--- src/rtl/nv_minmax_reduce_ctl_pkg.sv ---
// Shared configuration, state encoding and compare helpers for the min/max reduction controller.
// Optional macro NV_MINMAX_REDUCE_TC_EN enables two's-complement compares.
package nv_minmax_reduce_ctl_pkg;

    localparam int WIDTH  = 8;
    localparam int LANES  = 4;
    localparam int LEN_W  = 16;
    localparam int LIDX_W = $clog2(LANES);
    localparam int IDX_W  = LEN_W + LIDX_W;
    localparam int BEAT_W = LANES * WIDTH;

    typedef enum logic [1:0] {
        ST_IDLE = 2'd0,
        ST_RUN  = 2'd1,
        ST_DONE = 2'd2
    } state_t;

    // Results reported for an empty vector
    localparam logic [WIDTH-1:0] IDENT_MAX_U = '0;
    localparam logic [WIDTH-1:0] IDENT_MIN_U = '1;
    localparam logic [WIDTH-1:0] IDENT_MAX_S = {1'b1, {(WIDTH-1){1'b0}}};
    localparam logic [WIDTH-1:0] IDENT_MIN_S = {1'b0, {(WIDTH-1){1'b1}}};

    // Flipping the sign bit maps two's-complement order onto unsigned order
    function automatic logic [WIDTH-1:0] cmp_key(input logic [WIDTH-1:0] v, input logic tc);
        return {v[WIDTH-1] ^ tc, v[WIDTH-2:0]};
    endfunction

endpackage

--- src/rtl/nv_minmax_reduce_ctl_if.sv ---
// Input beat stream and result stream of the min/max reduction controller.
interface nv_minmax_reduce_ctl_if;
    import nv_minmax_reduce_ctl_pkg::*;

    logic              in_valid;
    logic              in_ready;
    logic [BEAT_W-1:0] in_data;
    logic              out_valid;
    logic              out_ready;
    logic [WIDTH-1:0]  out_value;
    logic [IDX_W-1:0]  out_index;

    modport slave (
        input  in_valid, in_data, out_ready,
        output in_ready, out_valid, out_value, out_index
    );

    modport master (
        output in_valid, in_data, out_ready,
        input  in_ready, out_valid, out_value, out_index
    );

endinterface

--- src/rtl/nv_minmax_lane_reduce.sv ---
// Combinational LANES-wide arg-min/arg-max; max ties go to the highest lane, min ties to the lowest.
// Optional macro NV_MINMAX_REDUCE_TC_EN adds the tc input.
module nv_minmax_lane_reduce
    import nv_minmax_reduce_ctl_pkg::*;
(
    input  logic [BEAT_W-1:0] data,
    input  logic              min_max,
`ifdef NV_MINMAX_REDUCE_TC_EN
    input  logic              tc,
`endif
    output logic [WIDTH-1:0]  best_val,
    output logic [LIDX_W-1:0] best_lane
);

`ifdef NV_MINMAX_REDUCE_TC_EN
    wire w_tc = tc;
`else
    wire w_tc = 1'b0;
`endif

    logic [WIDTH-1:0] w_lane_val [LANES];
    logic [WIDTH-1:0] w_lane_key [LANES];
    logic [WIDTH-1:0] w_best_key;

    genvar gi;
    generate
        for (gi = 0; gi < LANES; gi++) begin : g_lane
            assign w_lane_val[gi] = data[gi*WIDTH +: WIDTH];
            assign w_lane_key[gi] = cmp_key(data[gi*WIDTH +: WIDTH], w_tc);
        end
    endgenerate

    always_comb begin
        w_best_key = w_lane_key[0];
        best_val   = w_lane_val[0];
        best_lane  = '0;
        for (int k = 1; k < LANES; k++) begin
            if (min_max ? (w_lane_key[k] >= w_best_key) : (w_lane_key[k] < w_best_key)) begin
                w_best_key = w_lane_key[k];
                best_val   = w_lane_val[k];
                best_lane  = LIDX_W'(k);
            end
        end
    end

endmodule

--- src/rtl/nv_minmax_reduce_ctl.sv ---
// Sequences multi-beat arg-min/arg-max reductions and returns one registered result per job.
// Optional macro NV_MINMAX_REDUCE_TC_EN adds cfg_tc for two's-complement compares.
module nv_minmax_reduce_ctl
    import nv_minmax_reduce_ctl_pkg::*;
(
    input  logic              nvdla_core_clk,
    input  logic              nvdla_core_rstn,
    input  logic              start,
    input  logic [LEN_W-1:0]  cfg_len,
    input  logic              cfg_min_max,
`ifdef NV_MINMAX_REDUCE_TC_EN
    input  logic              cfg_tc,
`endif
    output logic              busy,
    nv_minmax_reduce_ctl_if.slave bus
);

`ifdef NV_MINMAX_REDUCE_TC_EN
    wire w_cfg_tc = cfg_tc;
`else
    wire w_cfg_tc = 1'b0;
`endif

    state_t           r_state;
    state_t           w_state_next;
    logic [LEN_W-1:0] r_len;
    logic             r_min_max;
    logic             r_tc;
    logic [LEN_W-1:0] r_beat_cnt;
    logic [WIDTH-1:0] r_val;
    logic [IDX_W-1:0] r_idx;

    logic              w_in_ready;
    logic              w_out_valid;
    logic              w_busy;
    logic              w_launch;
    logic              w_fire;
    logic              w_last;
    logic              w_take;
    logic [WIDTH-1:0]  w_ident;
    logic [WIDTH-1:0]  w_lane_val;
    logic [LIDX_W-1:0] w_lane_idx;

    nv_minmax_lane_reduce u_lane_reduce (
        .data      (bus.in_data),
        .min_max   (r_min_max),
`ifdef NV_MINMAX_REDUCE_TC_EN
        .tc        (r_tc),
`endif
        .best_val  (w_lane_val),
        .best_lane (w_lane_idx)
    );

    assign w_launch = start && (r_state == ST_IDLE);
    assign w_fire   = bus.in_valid && (r_state == ST_RUN);
    assign w_last   = (r_beat_cnt == (r_len - LEN_W'(1)));

    // First beat of a job always loads; later beats follow the fold tie rules
    assign w_take = (r_beat_cnt == '0) ||
                    (r_min_max ? (cmp_key(w_lane_val, r_tc) >= cmp_key(r_val, r_tc))
                               : (cmp_key(w_lane_val, r_tc) <  cmp_key(r_val, r_tc)));

    assign w_ident = w_cfg_tc ? (cfg_min_max ? IDENT_MAX_S : IDENT_MIN_S)
                              : (cfg_min_max ? IDENT_MAX_U : IDENT_MIN_U);

    always_ff @(posedge nvdla_core_clk or negedge nvdla_core_rstn) begin
        if (!nvdla_core_rstn) begin
            r_state <= ST_IDLE;
        end else begin
            r_state <= w_state_next;
        end
    end

    always_comb begin
        w_state_next = r_state;
        w_in_ready   = 1'b0;
        w_out_valid  = 1'b0;
        w_busy       = 1'b1;
        case (r_state)
            ST_IDLE: begin
                w_busy = 1'b0;
                if (start) begin
                    w_state_next = (cfg_len == '0) ? ST_DONE : ST_RUN;
                end
            end
            ST_RUN: begin
                w_in_ready = 1'b1;
                if (w_fire && w_last) begin
                    w_state_next = ST_DONE;
                end
            end
            ST_DONE: begin
                w_out_valid = 1'b1;
                if (bus.out_ready) begin
                    w_state_next = ST_IDLE;
                end
            end
            default: begin
                w_state_next = ST_IDLE;
                w_busy       = 1'b0;
            end
        endcase
    end

    always_ff @(posedge nvdla_core_clk or negedge nvdla_core_rstn) begin
        if (!nvdla_core_rstn) begin
            r_len      <= '0;
            r_min_max  <= 1'b0;
            r_tc       <= 1'b0;
            r_beat_cnt <= '0;
            r_val      <= '0;
            r_idx      <= '0;
        end else if (w_launch) begin
            r_len      <= cfg_len;
            r_min_max  <= cfg_min_max;
            r_tc       <= w_cfg_tc;
            r_beat_cnt <= '0;
            if (cfg_len == '0) begin
                r_val <= w_ident;
                r_idx <= '0;
            end
        end else if (w_fire) begin
            if (w_take) begin
                r_val <= w_lane_val;
                r_idx <= {r_beat_cnt, w_lane_idx};
            end
            // Holding on the last beat keeps the counter inside 0..cfg_len-1
            if (!w_last) begin
                r_beat_cnt <= r_beat_cnt + LEN_W'(1);
            end
        end
    end

    assign bus.in_ready  = w_in_ready;
    assign bus.out_valid = w_out_valid;
    assign bus.out_value = r_val;
    assign bus.out_index = r_idx;
    assign busy          = w_busy;

endmodule

--- src/flat_wrapper.sv ---
// flat-port wrapper written by rule: the top's interface ports become plain ports
module nv_minmax_reduce_ctl_flat import nv_minmax_reduce_ctl_pkg::*;
  (nvdla_core_clk, nvdla_core_rstn, start, cfg_len, cfg_min_max, busy, bus_in_valid, bus_in_data, bus_out_ready, bus_in_ready, bus_out_valid, bus_out_value, bus_out_index);
  nv_minmax_reduce_ctl_if bus_i ();
  input  logic nvdla_core_clk;
  input  logic nvdla_core_rstn;
  input  logic start;
  input  logic [LEN_W-1:0] cfg_len;
  input  logic cfg_min_max;
  output logic busy;
  input wire logic [$bits(bus_i.in_valid)-1:0] bus_in_valid;
  input wire logic [$bits(bus_i.in_data)-1:0] bus_in_data;
  input wire logic [$bits(bus_i.out_ready)-1:0] bus_out_ready;
  output wire logic [$bits(bus_i.in_ready)-1:0] bus_in_ready;
  output wire logic [$bits(bus_i.out_valid)-1:0] bus_out_valid;
  output wire logic [$bits(bus_i.out_value)-1:0] bus_out_value;
  output wire logic [$bits(bus_i.out_index)-1:0] bus_out_index;
  assign bus_i.in_valid = bus_in_valid;
  assign bus_i.in_data = bus_in_data;
  assign bus_i.out_ready = bus_out_ready;
  assign bus_in_ready = bus_i.in_ready;
  assign bus_out_valid = bus_i.out_valid;
  assign bus_out_value = bus_i.out_value;
  assign bus_out_index = bus_i.out_index;
  nv_minmax_reduce_ctl u_core (.nvdla_core_clk(nvdla_core_clk), .nvdla_core_rstn(nvdla_core_rstn), .start(start), .cfg_len(cfg_len), .cfg_min_max(cfg_min_max), .busy(busy), .bus(bus_i));
endmodule
--- config.mk ---
export PLATFORM = asap7
export DESIGN_NAME = nv_minmax_reduce_ctl_flat
export DESIGN_NICKNAME = d
export VERILOG_FILES = /design/src/rtl/nv_minmax_reduce_ctl_pkg.sv /design/src/rtl/nv_minmax_reduce_ctl_if.sv /design/src/rtl/nv_minmax_lane_reduce.sv /design/src/rtl/nv_minmax_reduce_ctl.sv /design/src/flat_wrapper.sv
export SDC_FILE = /design/constraint.sdc
export NUM_CORES = 1
export LEC_CHECK = 0
export BUFFER_PORTS_ARGS = -buffer_cell BUFx2_ASAP7_75t_R
export CAP_MARGIN = 20
export CORE_ASPECT_RATIO = 1.2
export CORE_UTILIZATION = 60
export CORNER = BC
export CTS_BUF_LIST = BUFx16f_ASAP7_75t_R
export CTS_CLUSTER_SIZE = 10
export DETAILED_ROUTE_END_ITERATION = 10
export PLACE_DENSITY_LB_ADDON = 0.25
export SLEW_MARGIN = 15
export SYNTH_ARGS = -nofsm -noshare
export SYNTH_HDL_FRONTEND = slang
export SYNTH_HIERARCHICAL = 1
export SYNTH_MINIMUM_KEEP_SIZE = 0
export SYNTH_SLANG_ARGS = --single-unit
--- constraint.sdc ---
# times in ps, capacitances in fF
create_clock -name nvdla_core_clk -period 880 [get_ports nvdla_core_clk]
set_input_delay 88 -clock nvdla_core_clk [delete_from_list [all_inputs] [get_ports nvdla_core_clk]]
set_output_delay 88 -clock nvdla_core_clk [all_outputs]
set_load 0.5 [all_outputs]
# Yosys cells after proc, flatten, opt, wreduce, memory -nomap -nowiden
# Cells that the tools add are included.
# totals
ff_bits	61
word_cells	67
inputBits	54
output_inout_bits	29
# op_classes
n_mux	30
eq_ne	8
order_cmp	8
n_reduce_logical	13
addsub	2
# ops
operator	n
$mux W18	4
$mux W8	8
$mux W16	3
$ge A8 B8 Y1	4
$logic_not A16 Y1	2
$lt A8 B8 Y1	4
$add A16 B1 Y16 const B	1
$eq A16 B16 Y1	1
$sub A16 B1 Y16 const B	1
$mux W2	6
$mux W1	8
$ne A2 B2 Y1 const B	4
$pmux W2 S3	1
$reduce_and A3 Y1	2
$reduce_bool A2 Y1	2
$logic_and A1 B1 Y1	3
$eq A2 B1 Y1 const B	1
$eq A2 B2 Y1 const B	1
$logic_not A2 Y1	1
$ne A2 B1 Y1 const B	1
$reduce_and A2 Y1	1
$reduce_or A2 Y1	1
$logic_or A1 B1 Y1	1

# Depth between registers and ports, before layout
# Gate-level depths: netlist of run 1.
# depth
ltp_word	15
ltp_mapped	27
mapped_depth_nobuf	22

# Cells and area by module
# Netlist of run 1, hierarchy kept.
# by_module_without_submodules
mod	cells_per_inst	area_each_um2	seq_area_each_um2	instances
nv_minmax_reduce_ctl	421	59.443	23.124	1
nv_minmax_lane_reduce	271	28.183	0.000	1

# Worst setup path after synthesis of run 1
# No wires, ideal clock.
# synth_timing
path_type	input to register
startpoint	input port bus_in_data[13]
endpoint	register u_core.r_val[3], in the netlist u_core/bus.out_value[3]
setup_time_ps	15.5
n_path_buf	5
arrival_time_ps	676.0
path_stages	26
setup_slack_ps	188.4
t_required_ps	864.5
cell_sequence	BUFx6f OA22x2 AND4x1 AOI221x1 BUFx3 OA211x2 NOR2x1 XNOR2x2 AO32x2 AOI211x1 BUFx6f AO211x2 AND5x1 AND4x1 AOI221x1 OA211x2 AO21x2 OR2x2 OA211x2 OA31x2 OAI21x1 AOI211x1 BUFx2 OA22x2 BUFx2 AOI22x1
# synth_between
elab_chain_cells	14
word_cells_on_any_way	21
classes_between	order compare (8); mux (10); reduce/logical (3)
# synth_lines
item	line_no	rtl
start: declaration	flat_wrapper.sv:12	input wire logic [$bits(bus_i.in_data)-1:0] bus_in_data;
$lt A8 B8 Y1 or $ge A8 B8 Y1 (tied branches)	nv_minmax_lane_reduce.sv:38	if (min_max ? (w_lane_key[k] >= w_best_key) : (w_lane_key[k] < w_best_key)) begin
$mux W1	nv_minmax_lane_reduce.sv:38	
$mux W8 *	nv_minmax_lane_reduce.sv:38	
$lt A8 B8 Y1 or $ge A8 B8 Y1 (tied branches)	nv_minmax_lane_reduce.sv:38	
$mux W1	nv_minmax_lane_reduce.sv:38	
$mux W8 *	nv_minmax_lane_reduce.sv:38	
$lt A8 B8 Y1 or $ge A8 B8 Y1 (tied branches)	nv_minmax_lane_reduce.sv:38	
$mux W1	nv_minmax_lane_reduce.sv:38	
$mux W8 *	nv_minmax_lane_reduce.sv:38	
via u_core.w_lane_val[2]	nv_minmax_reduce_ctl.sv:41	logic [WIDTH-1:0] w_lane_val;
$lt A8 B8 Y1 or $ge A8 B8 Y1 (tied branches)	nv_minmax_reduce_ctl.sv:61, nv_minmax_reduce_ctl.sv:60	
$mux W1 *	nv_minmax_reduce_ctl.sv:60	(r_min_max ? (cmp_key(w_lane_val, r_tc) >= cmp_key(r_val, r_tc))
$logic_or A1 B1 Y1 *	nv_minmax_reduce_ctl.sv:59	assign w_take = (r_beat_cnt == '0) ||
$reduce_bool A2 Y1 (no source line) *	--	
$reduce_and A3 Y1 (no source line) *	--	
end signal: assignment	nv_minmax_reduce_ctl.sv:119	r_val <= w_ident;
end signal: assignment	nv_minmax_reduce_ctl.sv:124	r_val <= w_lane_val;
end: declaration	nv_minmax_reduce_ctl.sv:30	logic [WIDTH-1:0] r_val;
# The timed path passes the listed nets; every way through them passes the cells marked *. The select of a mux whose other input is x is not followed.
# A chain may end at the register's enable or synchronous reset.

# Worst setup path after layout of run 1
# layout_timing
startpoint	register u_core.r_min_max
endpoint	register u_core.r_idx[7], in the netlist u_core/bus.out_index[7]
# layout_between
elab_chain_cells	13
word_cells_on_any_way	16
classes_between	order compare (6); mux (7); reduce/logical (3)
# layout_lines
item	line_no	rtl
start: declaration	nv_minmax_reduce_ctl.sv:27	logic r_min_max;
start signal: assignment	nv_minmax_reduce_ctl.sv:115	r_min_max <= cfg_min_max;
$mux W1	nv_minmax_lane_reduce.sv:38	
$mux W8	nv_minmax_lane_reduce.sv:38	
$lt A8 B8 Y1 or $ge A8 B8 Y1 (tied branches)	nv_minmax_lane_reduce.sv:38	
$mux W1	nv_minmax_lane_reduce.sv:38	
$mux W8	nv_minmax_lane_reduce.sv:38	
$lt A8 B8 Y1 or $ge A8 B8 Y1 (tied branches)	nv_minmax_lane_reduce.sv:38	
$mux W1	nv_minmax_lane_reduce.sv:38	
$mux W8 *	nv_minmax_lane_reduce.sv:38	
via u_core.w_lane_val[2]	nv_minmax_reduce_ctl.sv:41	
$lt A8 B8 Y1 or $ge A8 B8 Y1 (tied branches)	nv_minmax_reduce_ctl.sv:61, nv_minmax_reduce_ctl.sv:60	
$mux W1 *	nv_minmax_reduce_ctl.sv:60	
$logic_or A1 B1 Y1 *	nv_minmax_reduce_ctl.sv:59	
$reduce_bool A2 Y1 (no source line) *	--	
$reduce_and A3 Y1 (no source line) *	--	
end signal: assignment	nv_minmax_reduce_ctl.sv:125	r_idx <= {r_beat_cnt, w_lane_idx};
end: declaration	nv_minmax_reduce_ctl.sv:31	logic [IDX_W-1:0] r_idx;
# The timed path passes the listed nets; every way through them passes the cells marked *.

==> impl_metrics.csv, run 1 <==
group,metric,value,unit
sta,timing.clock.skew,3.989,ps
sta,timing_worst_slew_pin_value,205.5,ps
floorplanning,fp.dieArea,198.6,um2
setup_path,timing_worst_setup_path_type,"flip-flop to flip-flop",
placed_design,port_buffers,82,
floorplanning,initial_core_util,61.68,%
setup_path,crit_path_start_kind,"flip-flop",
layout,postLayoutCoreUtil,69.32,%
routing,dr.first_iter.drc_count,229,
yosys,synth_most_common_cell,"INVx1",
routing,routed_via_density,7.669,
yosys,synth.avg_cell_area,0.1266,um2
sta,timing.final.setup_violations,0,
setup_path,critical_path_arrival,790,ps
placed_design,place_congestion,0.5460,
job,max_cap_violations,0,
routing,wl_m3,1094,um
sta,finalCritPeriodShare,87.35,%
setup_path,timing.critical_path.slowest_stage_cell,"INVx1",
sta,timing.setup.tns,0,ps
sta,timing.final.crit_period,768.7,ps
global_route,global_route.usage.total,11.62,%
clocking,cts_max_path_buffers,2,
run_status,outcome,"finished, final reports clean",
routing,postRouteWirelength,1861,um
floorplanning,top_level_ports,83,
layout,design.final.nets,859,
clocking,clkTransAtPathRegs,9,ps
setup_path,timing.critical_path.max_delay_family,"compound AO/OA/AOI/OAI gates",
global_route,largest_net_degree_at_the_start_of_global_routing,62,
worst_hold_path,whs_path_depth,1,
layout,drive_gt1_share,31.89,%
floorplanning,num_rows,48,
setup_path,reg2reg_to,"u_core/bus.out_index[7]$_DFFE_PN0P_",
routing,postRouteAntennaNets,0,
yosys,synthesis.yosys.warnings,34,
clocking,tritoncts_num_sinks,61,
clocking,clk_root_buffer_cell,"BUFx16f",
sta,timing_max_transition_violations_final,0,
clocking,ctsHoldBuffers,0,
floorplanning,chipWidth,13.03,um
setup_path,r2r_cells,23,
yosys,netlist.area_leader.share,26.39,%
routing,drcViolationCount,0,
power,static-leakage-power,56.72,nW
yosys,synth-seq-area-share,26.39,%
routing,detail_route.wirelength.m2,564,um
clocking,tritoncts.num_buffers,9,
clocking,cts_htree_levels,3,
setup_path,r2r_start,"u_core/r_min_max$_DFFE_PN0P_",
sta,slew_headroom,35.78,%
yosys,synthDominantAreaCellType,"DFFASRHQNx1",
global_route,global_route.overflow_total,0,
yosys,yosys_most_used_dff,"DFFASRHQNx1",
yosys,yosys-top-cells-count,"73 x INVx1, 61 x DFFASRHQNx1, 56 x NAND2x1",
yosys,post_synthesis_cell_area,87.63,um2
clocking,clock_tree_from_tritoncts,"done",
yosys,synth_cells,692,
setup_path,crit_chain,"INVx1, BUFx3, INVx1, AND2x2, OA211x2, NOR2x1, XNOR2x2, AO32x2, AOI211x1, AO211x2, AND5x1, AND4x1, AOI221x1, OA211x2, AO21x2, OR2x2, OA211x2, OA31x2, OAI21x1, AOI211x1, BUFx3, OR3x1, NAND2x1",
setup_path,critPathBufInv,4,
clocking,worstSkewPairLatency,37,ps
setup_path,worst-r2r-setup-slack,111,ps
setup_path,worstPathMaxFanout,34,
floorplanning,dieHeight,15.24,um
sta,clock.fmax,1301,MHz
sta,unrepaired_setup_endpoints_after_global_routing,"no",
global_route,global_route_wire_length_before_repair,3035,um
worst_hold_path,whs_endpoint,"u_core/bus.out_value[0]$_DFFE_PN0P_",
power,max-vdd-ir-drop,4072,uV
setup_path,cp_common_cell,"OA211x2",
floorplanning,core_area,142.1,um2
routing,wl_per_cell,2.056,um
placed_design,dpl.hpwl,1433,um
routing,length_of_the_first_detailed_routing_pass_in_iterations,5,
yosys,post_synth_main_area_contributors,"DFFASRHQNx1 26%, NAND2x1 5.6%, AO21x1 5.1%, OR3x1 4.9%, AND3x1 4.8%",
worst_hold_path,hold_start,"u_core/bus.out_value[0]$_DFFE_PN0P_",
setup_path,worst_ep_required_time,902,ps
global_route,vias_in_the_first_global_route,6642,
yosys,ys_seq_elements,61,
routing,routed-wl-m4,121,um
layout,antenna_cells,0,
worst_hold_path,holdCritPathClass,"flip-flop to flip-flop",
sta,hold_violations,0,
yosys,yosys.cell_types.count,57,
setup_path,worstSetupEndpointType,"flip-flop",
clocking,post-cts-setup-buffer-count,0,
power,power.density_cell_area,5947,mW/mm2
yosys,async_reset_ff_share,100.0,%
clocking,post_cts_resize_count,0,
layout,area_growth_syn_to_layout,12.40,%
routing,dr_total_vias,6940,
setup_path,cpPeakStageDelay,65,ps
-- cell usage in the layout (no fill, tap or decap), types with 8 or more instances in the layout --
cell type,instances
AND2x2,23
XOR2x2,9
AND3x1,48
DFFASRHQNx1,61
NOR2x1,32
AOI22x1,18
NAND2x1,56
AO21x1,51
AND4x1,16
OR5x1,11
OAI21x1,14
AO22x1,9
BUFx16f,9
INVx1,75
AND5x1,10
TIEHIx1,61
OR3x1,49
OA21x2,18
XNOR2x2,19
BUFx2,82
OA211x2,19
MAJx2,8
-- sequential cells by signal, summed over array words and instances (netlist names) --
name	flops
u_core/r_state	2
u_core/bus.out_index	18
u_core/bus.out_value	8
u_core/r_len	16
u_core/r_beat_cnt	16
u_core/r_min_max	1
-- power by group --
part / total, mW / switching, mW / internal [mW]
Sequential: 0.166 / 0.0352 / 0.131
Combinational: 0.273 / 0.132 / 0.141
Clock: 0.147 / 0.0516 / 0.0953
Total: 0.586 / 0.219 / 0.367
-- cells by family after synthesis --
logic type,after synthesis,share of synthesized area (%)
simple gates,290,32.00
buf+inv,121,8.735
compound gates,178,25.51
other cells,1,0.04992
xor+xnor,33,6.123
fa+ha+maj,8,1.198
flops,61,26.39
-- layer usage --
layer	GRT usage (%)	vias up	share of wire, %
M1	-	2640	-
M2	21.92	3842	30
M3	27.59	385	59
M4	2.305	73	6.5
M5	3.885	0	4.3
M6	0	0	0
M7	0	-	0
-- metrics by stage --
step                      setup slack, ps  total power [mW]  cell area [um2]  hold WS (ps)  cells
after global routing                90.68            0.6032            98.49         43.73    905
after global placement              105.8            0.4335            95.21         41.60    890
final                               111.3            0.5857            98.49         42.30    905
after CTS                           122.4            0.5852            98.49         41.97    905
after floorplan                     188.4            0.3926            90.25         39.62    752
after detailed placement            93.68            0.4385            95.21         41.76    890
-- worst max path at each step --
| stage | start | endpoint | slack [ps] | cells after the start |
|---|---|---|---|---|
| after detailed placement | bus_in_data[5] | u_core/bus.out_index[6]$_DFFE_PN0P_ | 94 | 25 |
| after CTS | u_core/r_min_max$_DFFE_PN0P_ | u_core/bus.out_index[6]$_DFFE_PN0P_ | 122 | 23 |
| final | u_core/r_min_max$_DFFE_PN0P_ | u_core/bus.out_index[7]$_DFFE_PN0P_ | 111 | 23 |
| after global routing | u_core/r_min_max$_DFFE_PN0P_ | u_core/bus.out_index[7]$_DFFE_PN0P_ | 91 | 23 |
| after global placement | bus_in_data[5] | u_core/bus.out_index[6]$_DFFE_PN0P_ | 106 | 25 |
| after floorplan | bus_in_data[13] | u_core/bus.out_value[3]$_DFFE_PN0P_ | 188 | 26 |
-- area by class of cell --
type | count | area [um2]
multi-input cells | 509 | 56.80
fillers | 769 | 43.58
flip-flops and latches | 61 | 23.12
repair buffers | 86 | 6.328
inverters | 77 | 3.485
clock buffers | 9 | 2.887
well taps | 96 | 2.799
tie cells | 61 | 2.668
clock inverters | 6 | 0.3937
Note: power is estimated with default switching activity, not from simulation.
==> run 2: changes to the inputs <==
- PLACE_DENSITY: not set -> 0.91
- PLACE_DENSITY_LB_ADDON: 0.25 -> not set
==> impl_metrics.csv, run 2 (synthesis results as in run 1) <==
group,metric,value,unit
layout,stdcell_area,98.62,um2
clocking,worstSkewPairLatency,38,ps
floorplanning,initial_core_util,61.68,%
clocking,clk_root_buffer_cell,"BUFx16f",
routing,wl_m3,1105,um
sta,clock.fmax,1314,MHz
worst_hold_path,holdCritPathClass,"flip-flop to flip-flop",
layout,design.final.nets,859,
routing,routed-wl-m4,160,um
routing,detail_route.wirelength.m2,542,um
clocking,cts_max_path_buffers,2,
routing,dr.first_iter.drc_count,164,
clocking,clock_tree_from_tritoncts,"done",
layout,area_growth_syn_to_layout,12.55,%
sta,timing.final.crit_period,760.8,ps
clocking,ctsHoldBuffers,0,
sta,unrepaired_setup_endpoints_after_global_routing,"no",
placed_design,place_congestion,0.5758,
sta,finalCritPeriodShare,86.45,%
setup_path,crit_start,"u_core/r_min_max$_DFFE_PN0P_",
placed_design,place_area,95.21,um2
routing,postRouteWirelength,1876,um
power,static-leakage-power,56.83,nW
sta,timing.final.setup_violations,0,
placed_design,port_buffers,82,
run_status,outcome,"finished, final reports clean",
routing,routed_via_density,7.735,
sta,timing_max_transition_violations_final,0,
clocking,post_cts_resize_count,0,
placed_design,dpl.hpwl,1462,um
global_route,global_route.overflow_total,0,
setup_path,r2r_cells,23,
setup_path,worst-r2r-setup-slack,119,ps
clocking,post-cts-setup-buffer-count,0,
clocking,tritoncts.num_buffers,9,
sta,slew_headroom,34.11,%
setup_path,worstSetupEndpointType,"flip-flop",
setup_path,reg2reg_to,"u_core/bus.out_index[3]$_DFFE_PN0P_",
clocking,clkTransAtPathRegs,9,ps
job,max_cap_violations,0,
layout,layout.cells.most_common,"BUFx2",
global_route,largest_net_degree_at_the_start_of_global_routing,62,
routing,length_of_the_first_detailed_routing_pass_in_iterations,4,
clocking,cts_htree_levels,3,
routing,wl_per_cell,2.071,um
floorplanning,fp.dieArea,198.6,um2
setup_path,r2r_start,"u_core/r_min_max$_DFFE_PN0P_",
floorplanning,core_area,142.1,um2
routing,dr_total_vias,7008,
floorplanning,num_rows,48,
routing,postRouteAntennaNets,0,
global_route,global_route.usage.total,11.67,%
clocking,tritoncts_num_sinks,61,
sta,hold_violations,0,
setup_path,timing_worst_setup_path_type,"flip-flop to flip-flop",
power,max-vdd-ir-drop,4130,uV
sta,timing_worst_slew_pin_value,210.8,ps
sta,timing.clock.skew,3.753,ps
setup_path,crit_path_start_kind,"flip-flop",
floorplanning,top_level_ports,83,
setup_path,critical_path_arrival,782,ps
layout,most-common-layout-cells,"82 x BUFx2, 73 x INVx1, 61 x DFFASRHQNx1, 61 x TIEHIx1, 56 x NAND2x1",
setup_path,crit_path_end,"u_core/bus.out_index[3]$_DFFE_PN0P_",
power,power.density_cell_area,5972,mW/mm2
global_route,vias_in_the_first_global_route,6524,
routing,drcViolationCount,0,
setup_path,worst_ep_required_time,902,ps
floorplanning,dieHeight,15.24,um
layout,antenna_cells,0,
setup_path,worstPathMaxFanout,34,
sta,timing.setup.tns,0,ps
global_route,global_route_wire_length_before_repair,3039,um
floorplanning,chipWidth,13.03,um
layout,drive_gt1_share,32.22,%
layout,largest_register_ff_count,18,
-- run 2: cell count changes in the layout (fill, tap and decap cells not counted) --
cell	before	now
INVx1	75	73
INVx2	2	4
INVx3	4	2
INVx4	1	5
INVx5	1	0
-- run 2: metal layers --
metal	vias to the layer above	share of wire [%]	GRT usage, %
M3	492	59	28.12
M1	2642	-	-
M7	-	0	0
M2	3798	29	21.97
M5	0	3.6	2.950
M6	0	0	0
M4	76	8.5	2.754
-- run 2: worst min-delay path by stage --
stage / start / to / slack (ps) / depth (start not counted)
floorplan: u_core/bus.out_value[0]$_DFFE_PN0P_ / u_core/bus.out_value[0]$_DFFE_PN0P_ / 40 / 1
global placement: u_core/bus.out_value[0]$_DFFE_PN0P_ / u_core/bus.out_value[0]$_DFFE_PN0P_ / 42 / 1
detailed placement: u_core/bus.out_value[0]$_DFFE_PN0P_ / u_core/bus.out_value[0]$_DFFE_PN0P_ / 44 / 1
CTS: u_core/bus.out_value[0]$_DFFE_PN0P_ / u_core/bus.out_value[0]$_DFFE_PN0P_ / 44 / 1
global route: u_core/bus.out_value[0]$_DFFE_PN0P_ / u_core/bus.out_value[0]$_DFFE_PN0P_ / 45 / 1
finish: u_core/bus.out_value[0]$_DFFE_PN0P_ / u_core/bus.out_value[0]$_DFFE_PN0P_ / 45 / 1
-- run 2: cell type report --
cell class              count  area [um2]
tie cells                  61       2.668
flip-flops and latches     61       23.12
repair buffers             86       6.328
multi-input cells         509       56.80
clock inverters             7      0.5249
clock buffers               9       2.887
inverters                  77       3.485
fillers                   688       43.45
well taps                  96       2.799
-- run 2: stage by stage --
stage                     total power [mW]  worst slack, ps  util, %  instances  hold WS [ps]
after global placement              0.4332            114.6    67.02        890         42.26
final                               0.5889            119.2    69.42        906         44.89
after floorplan                     0.3926            188.4        -        752         39.62
after detailed placement            0.4383            103.2    67.02        890         43.57
after CTS                           0.5876            132.2    69.42        906         43.71
after global routing                0.6054            99.60    69.42        906         44.90
-- run 2: critical path, stage by stage, from the launching register on --
cell and delay, ps:
DFFASRHQNx1 54, INVx1 12, BUFx3 33, INVx1 65
AND2x2 33, OA211x2 24, NOR2x1 19, XNOR2x2 31
AO32x2 30, AOI211x1 50, OR5x1 33, AND4x1 31
AND4x1 26, AOI221x1 42, OA211x2 47, AO21x2 22
OR2x2 18, OA211x2 26, OA31x2 19, OA211x2 25
AOI211x1 26, BUFx3 31, AND3x1 20, AO21x1 12
-- run 2: where the power goes --
| part | internal [mW] | switching (mW) |
|---|---|---|
| logic | 0.141 | 0.132 |
| registers | 0.131 | 0.0363 |
| clock network | 0.0962 | 0.0529 |
| total | 0.368 | 0.221 |
==> run 3: changes to the inputs <==
- PLACE_DENSITY: 0.91 -> 0.83
==> impl_metrics.csv, run 3 (synthesis results as in run 1) <==
group,metric,value,unit
floorplanning,top_level_ports,83,
routing,wl_m3,1085,um
routing,routed_via_density,7.831,
setup_path,crit_path_start_kind,"flip-flop",
global_route,global_route.overflow_total,0,
clocking,post-cts-setup-buffer-count,0,
clocking,tritoncts.num_buffers,9,
routing,postRouteWirelength,1868,um
sta,timing.setup.tns,0,ps
routing,wl_per_cell,2.062,um
placed_design,place_area,95.21,um2
clocking,cts_htree_levels,3,
placed_design,dpl.hpwl,1447,um
layout,design.final.nets,859,
setup_path,cpPeakStageDelay,66,ps
global_route,globalRoutem4Util,2.183,%
layout,drive_gt1_share,31.98,%
floorplanning,dieHeight,15.24,um
routing,dr.first_iter.drc_count,174,
routing,drcViolationCount,0,
sta,hold_violations,0,
setup_path,worstSetupEndpointType,"flip-flop",
clocking,tritoncts_num_sinks,61,
clocking,cts_max_path_buffers,2,
setup_path,cp_common_cell,"OA211x2",
power,static-leakage-power,56.81,nW
power,max-vdd-ir-drop,3528,uV
clocking,post_cts_resize_count,0,
sta,timing_worst_slew_pin_value,214.7,ps
sta,hold-worst-slack,43.85,ps
power,power.density_cell_area,5971,mW/mm2
clocking,worstSkewPairLatency,38,ps
sta,setup_ws,108.3,ps
routing,routed-wl-m4,146,um
layout,largest_register_ff_count,18,
worst_hold_path,holdCritPathClass,"flip-flop to flip-flop",
sta,clock.fmax,1296,MHz
sta,finalCritPeriodShare,87.69,%
sta,timing.clock.skew,3.744,ps
layout,most-common-layout-cells,"82 x BUFx2, 75 x INVx1, 61 x DFFASRHQNx1, 61 x TIEHIx1, 56 x NAND2x1",
setup_path,timing.critical_path.slowest_stage_cell,"INVx1",
placed_design,port_buffers,82,
global_route,global_route_wire_length_before_repair,3003,um
clocking,ctsHoldBuffers,0,
setup_path,worst_ep_required_time,902,ps
clocking,clkTransAtPathRegs,10,ps
floorplanning,fp.dieArea,198.6,um2
routing,postRouteAntennaNets,0,
setup_path,worstPathMaxFanout,34,
clocking,clock_tree_from_tritoncts,"done",
sta,timing.final.crit_period,771.7,ps
global_route,global_route.usage.total,11.47,%
sta,timing_max_transition_violations_final,0,
layout,antenna_cells,0,
global_route,gr-max-usage-layer,"M3",
routing,length_of_the_first_detailed_routing_pass_in_iterations,4,
floorplanning,core_area,142.1,um2
floorplanning,initial_core_util,61.68,%
global_route,global_route.usage.m2,21.31,%
sta,slew_headroom,32.90,%
sta,unrepaired_setup_endpoints_after_global_routing,"no",
placed_design,place_congestion,0.5573,
placed_design,place_ws,88.84,ps
global_route,grt_util_m3,27.82,%
setup_path,critical_path_arrival,793,ps
floorplanning,num_rows,48,
floorplanning,chipWidth,13.03,um
global_route,largest_net_degree_at_the_start_of_global_routing,62,
power,post-layout-total-power,0.5888,mW
routing,detail_route.wirelength.m2,556,um
routing,dr_total_vias,7095,
global_route,vias_in_the_first_global_route,6584,
layout,stdcell_area,98.60,um2
setup_path,crit_chain,"INVx1, BUFx3, INVx1, AND2x2, OA211x2, NOR2x1, XNOR2x2, AO32x2, AOI211x1, AO211x2, AND5x1, AND4x1, AOI221x1, OA211x2, AO21x2, OR2x2, OA211x2, OA31x2, OA211x2, AOI211x1, BUFx3, AND3x1, AO21x1",
clocking,clk_root_buffer_cell,"BUFx16f",
layout,area_growth_syn_to_layout,12.53,%
setup_path,timing_worst_setup_path_type,"flip-flop to flip-flop",
job,max_cap_violations,0,
layout,layout.cells.most_common,"BUFx2",
run_status,outcome,"finished, final reports clean",
sta,timing.final.setup_violations,0,
-- run 3: cell types whose count changed in the layout (fill, tap and decap cells not counted) --
cell,change
INVx1,+2
INVx2,-2
INVx4,-1
INVx5,+1
-- run 3: power breakdown --
group	leakage [nW]	switching [mW]	internal, mW	total (mW)
clock network	3.28	0.0528	0.0963	0.149
logic	46.4	0.132	0.141	0.273
registers	7.13	0.0357	0.131	0.166
-- run 3: worst max-delay path, delay by kind of cell (launching register included) --
family / cells / cell delay (ps)
AO/OA/AOI/OAI: 12 / 363
AND/OR/NAND/NOR: 6 / 148
buffers and inverters: 4 / 142
flip-flops: 1 / 54
XOR/XNOR: 1 / 31
-- run 3: layer usage --
metal,vias up,share of wire [%]
M6,0,0
M5,0,4.2
M2,3882,30
M3,498,58
M4,74,7.8
M7,-,0
M1,2641,-
-- run 3: worst paths after layout --
| path | start | end | slack, ps | cells past startpoint |
|---|---|---|---|---|
| worst max-delay path | u_core/r_min_max$_DFFE_PN0P_ | u_core/bus.out_index[6]$_DFFE_PN0P_ | 108 | 23 |
| worst min-delay path | u_core/bus.out_value[0]$_DFFE_PN0P_ | u_core/bus.out_value[0]$_DFFE_PN0P_ | 44 | 1 |
| worst max register to register | u_core/r_min_max$_DFFE_PN0P_ | u_core/bus.out_index[6]$_DFFE_PN0P_ | 108 | 23 |
| worst min register to register | u_core/bus.out_value[0]$_DFFE_PN0P_ | u_core/bus.out_value[0]$_DFFE_PN0P_ | 44 | 1 |
| max in group asynchronous | nvdla_core_rstn | u_core/r_len[1]$_DFFE_PN0P_ | 743 | 1 |
| min in group asynchronous | nvdla_core_rstn | u_core/r_state[1]$_DFFE_PN0P_ | 87 | 1 |
-- run 3: final cells by class --
class	count	area (um2)
clock buffers	9	2.887
clock inverters	7	0.5103
inverters	77	3.485
multi-input cells	509	56.80
tie cells	61	2.668
fillers	724	43.46
repair buffers	86	6.328
well taps	96	2.799
flip-flops and latches	61	23.12
-- run 3: through the flow --
step,std cells,utilization [%]
floorplan,752,-
global placement,890,67.02
detailed placement,890,67.02
CTS,906,69.41
global route,906,69.41
finish,906,69.41
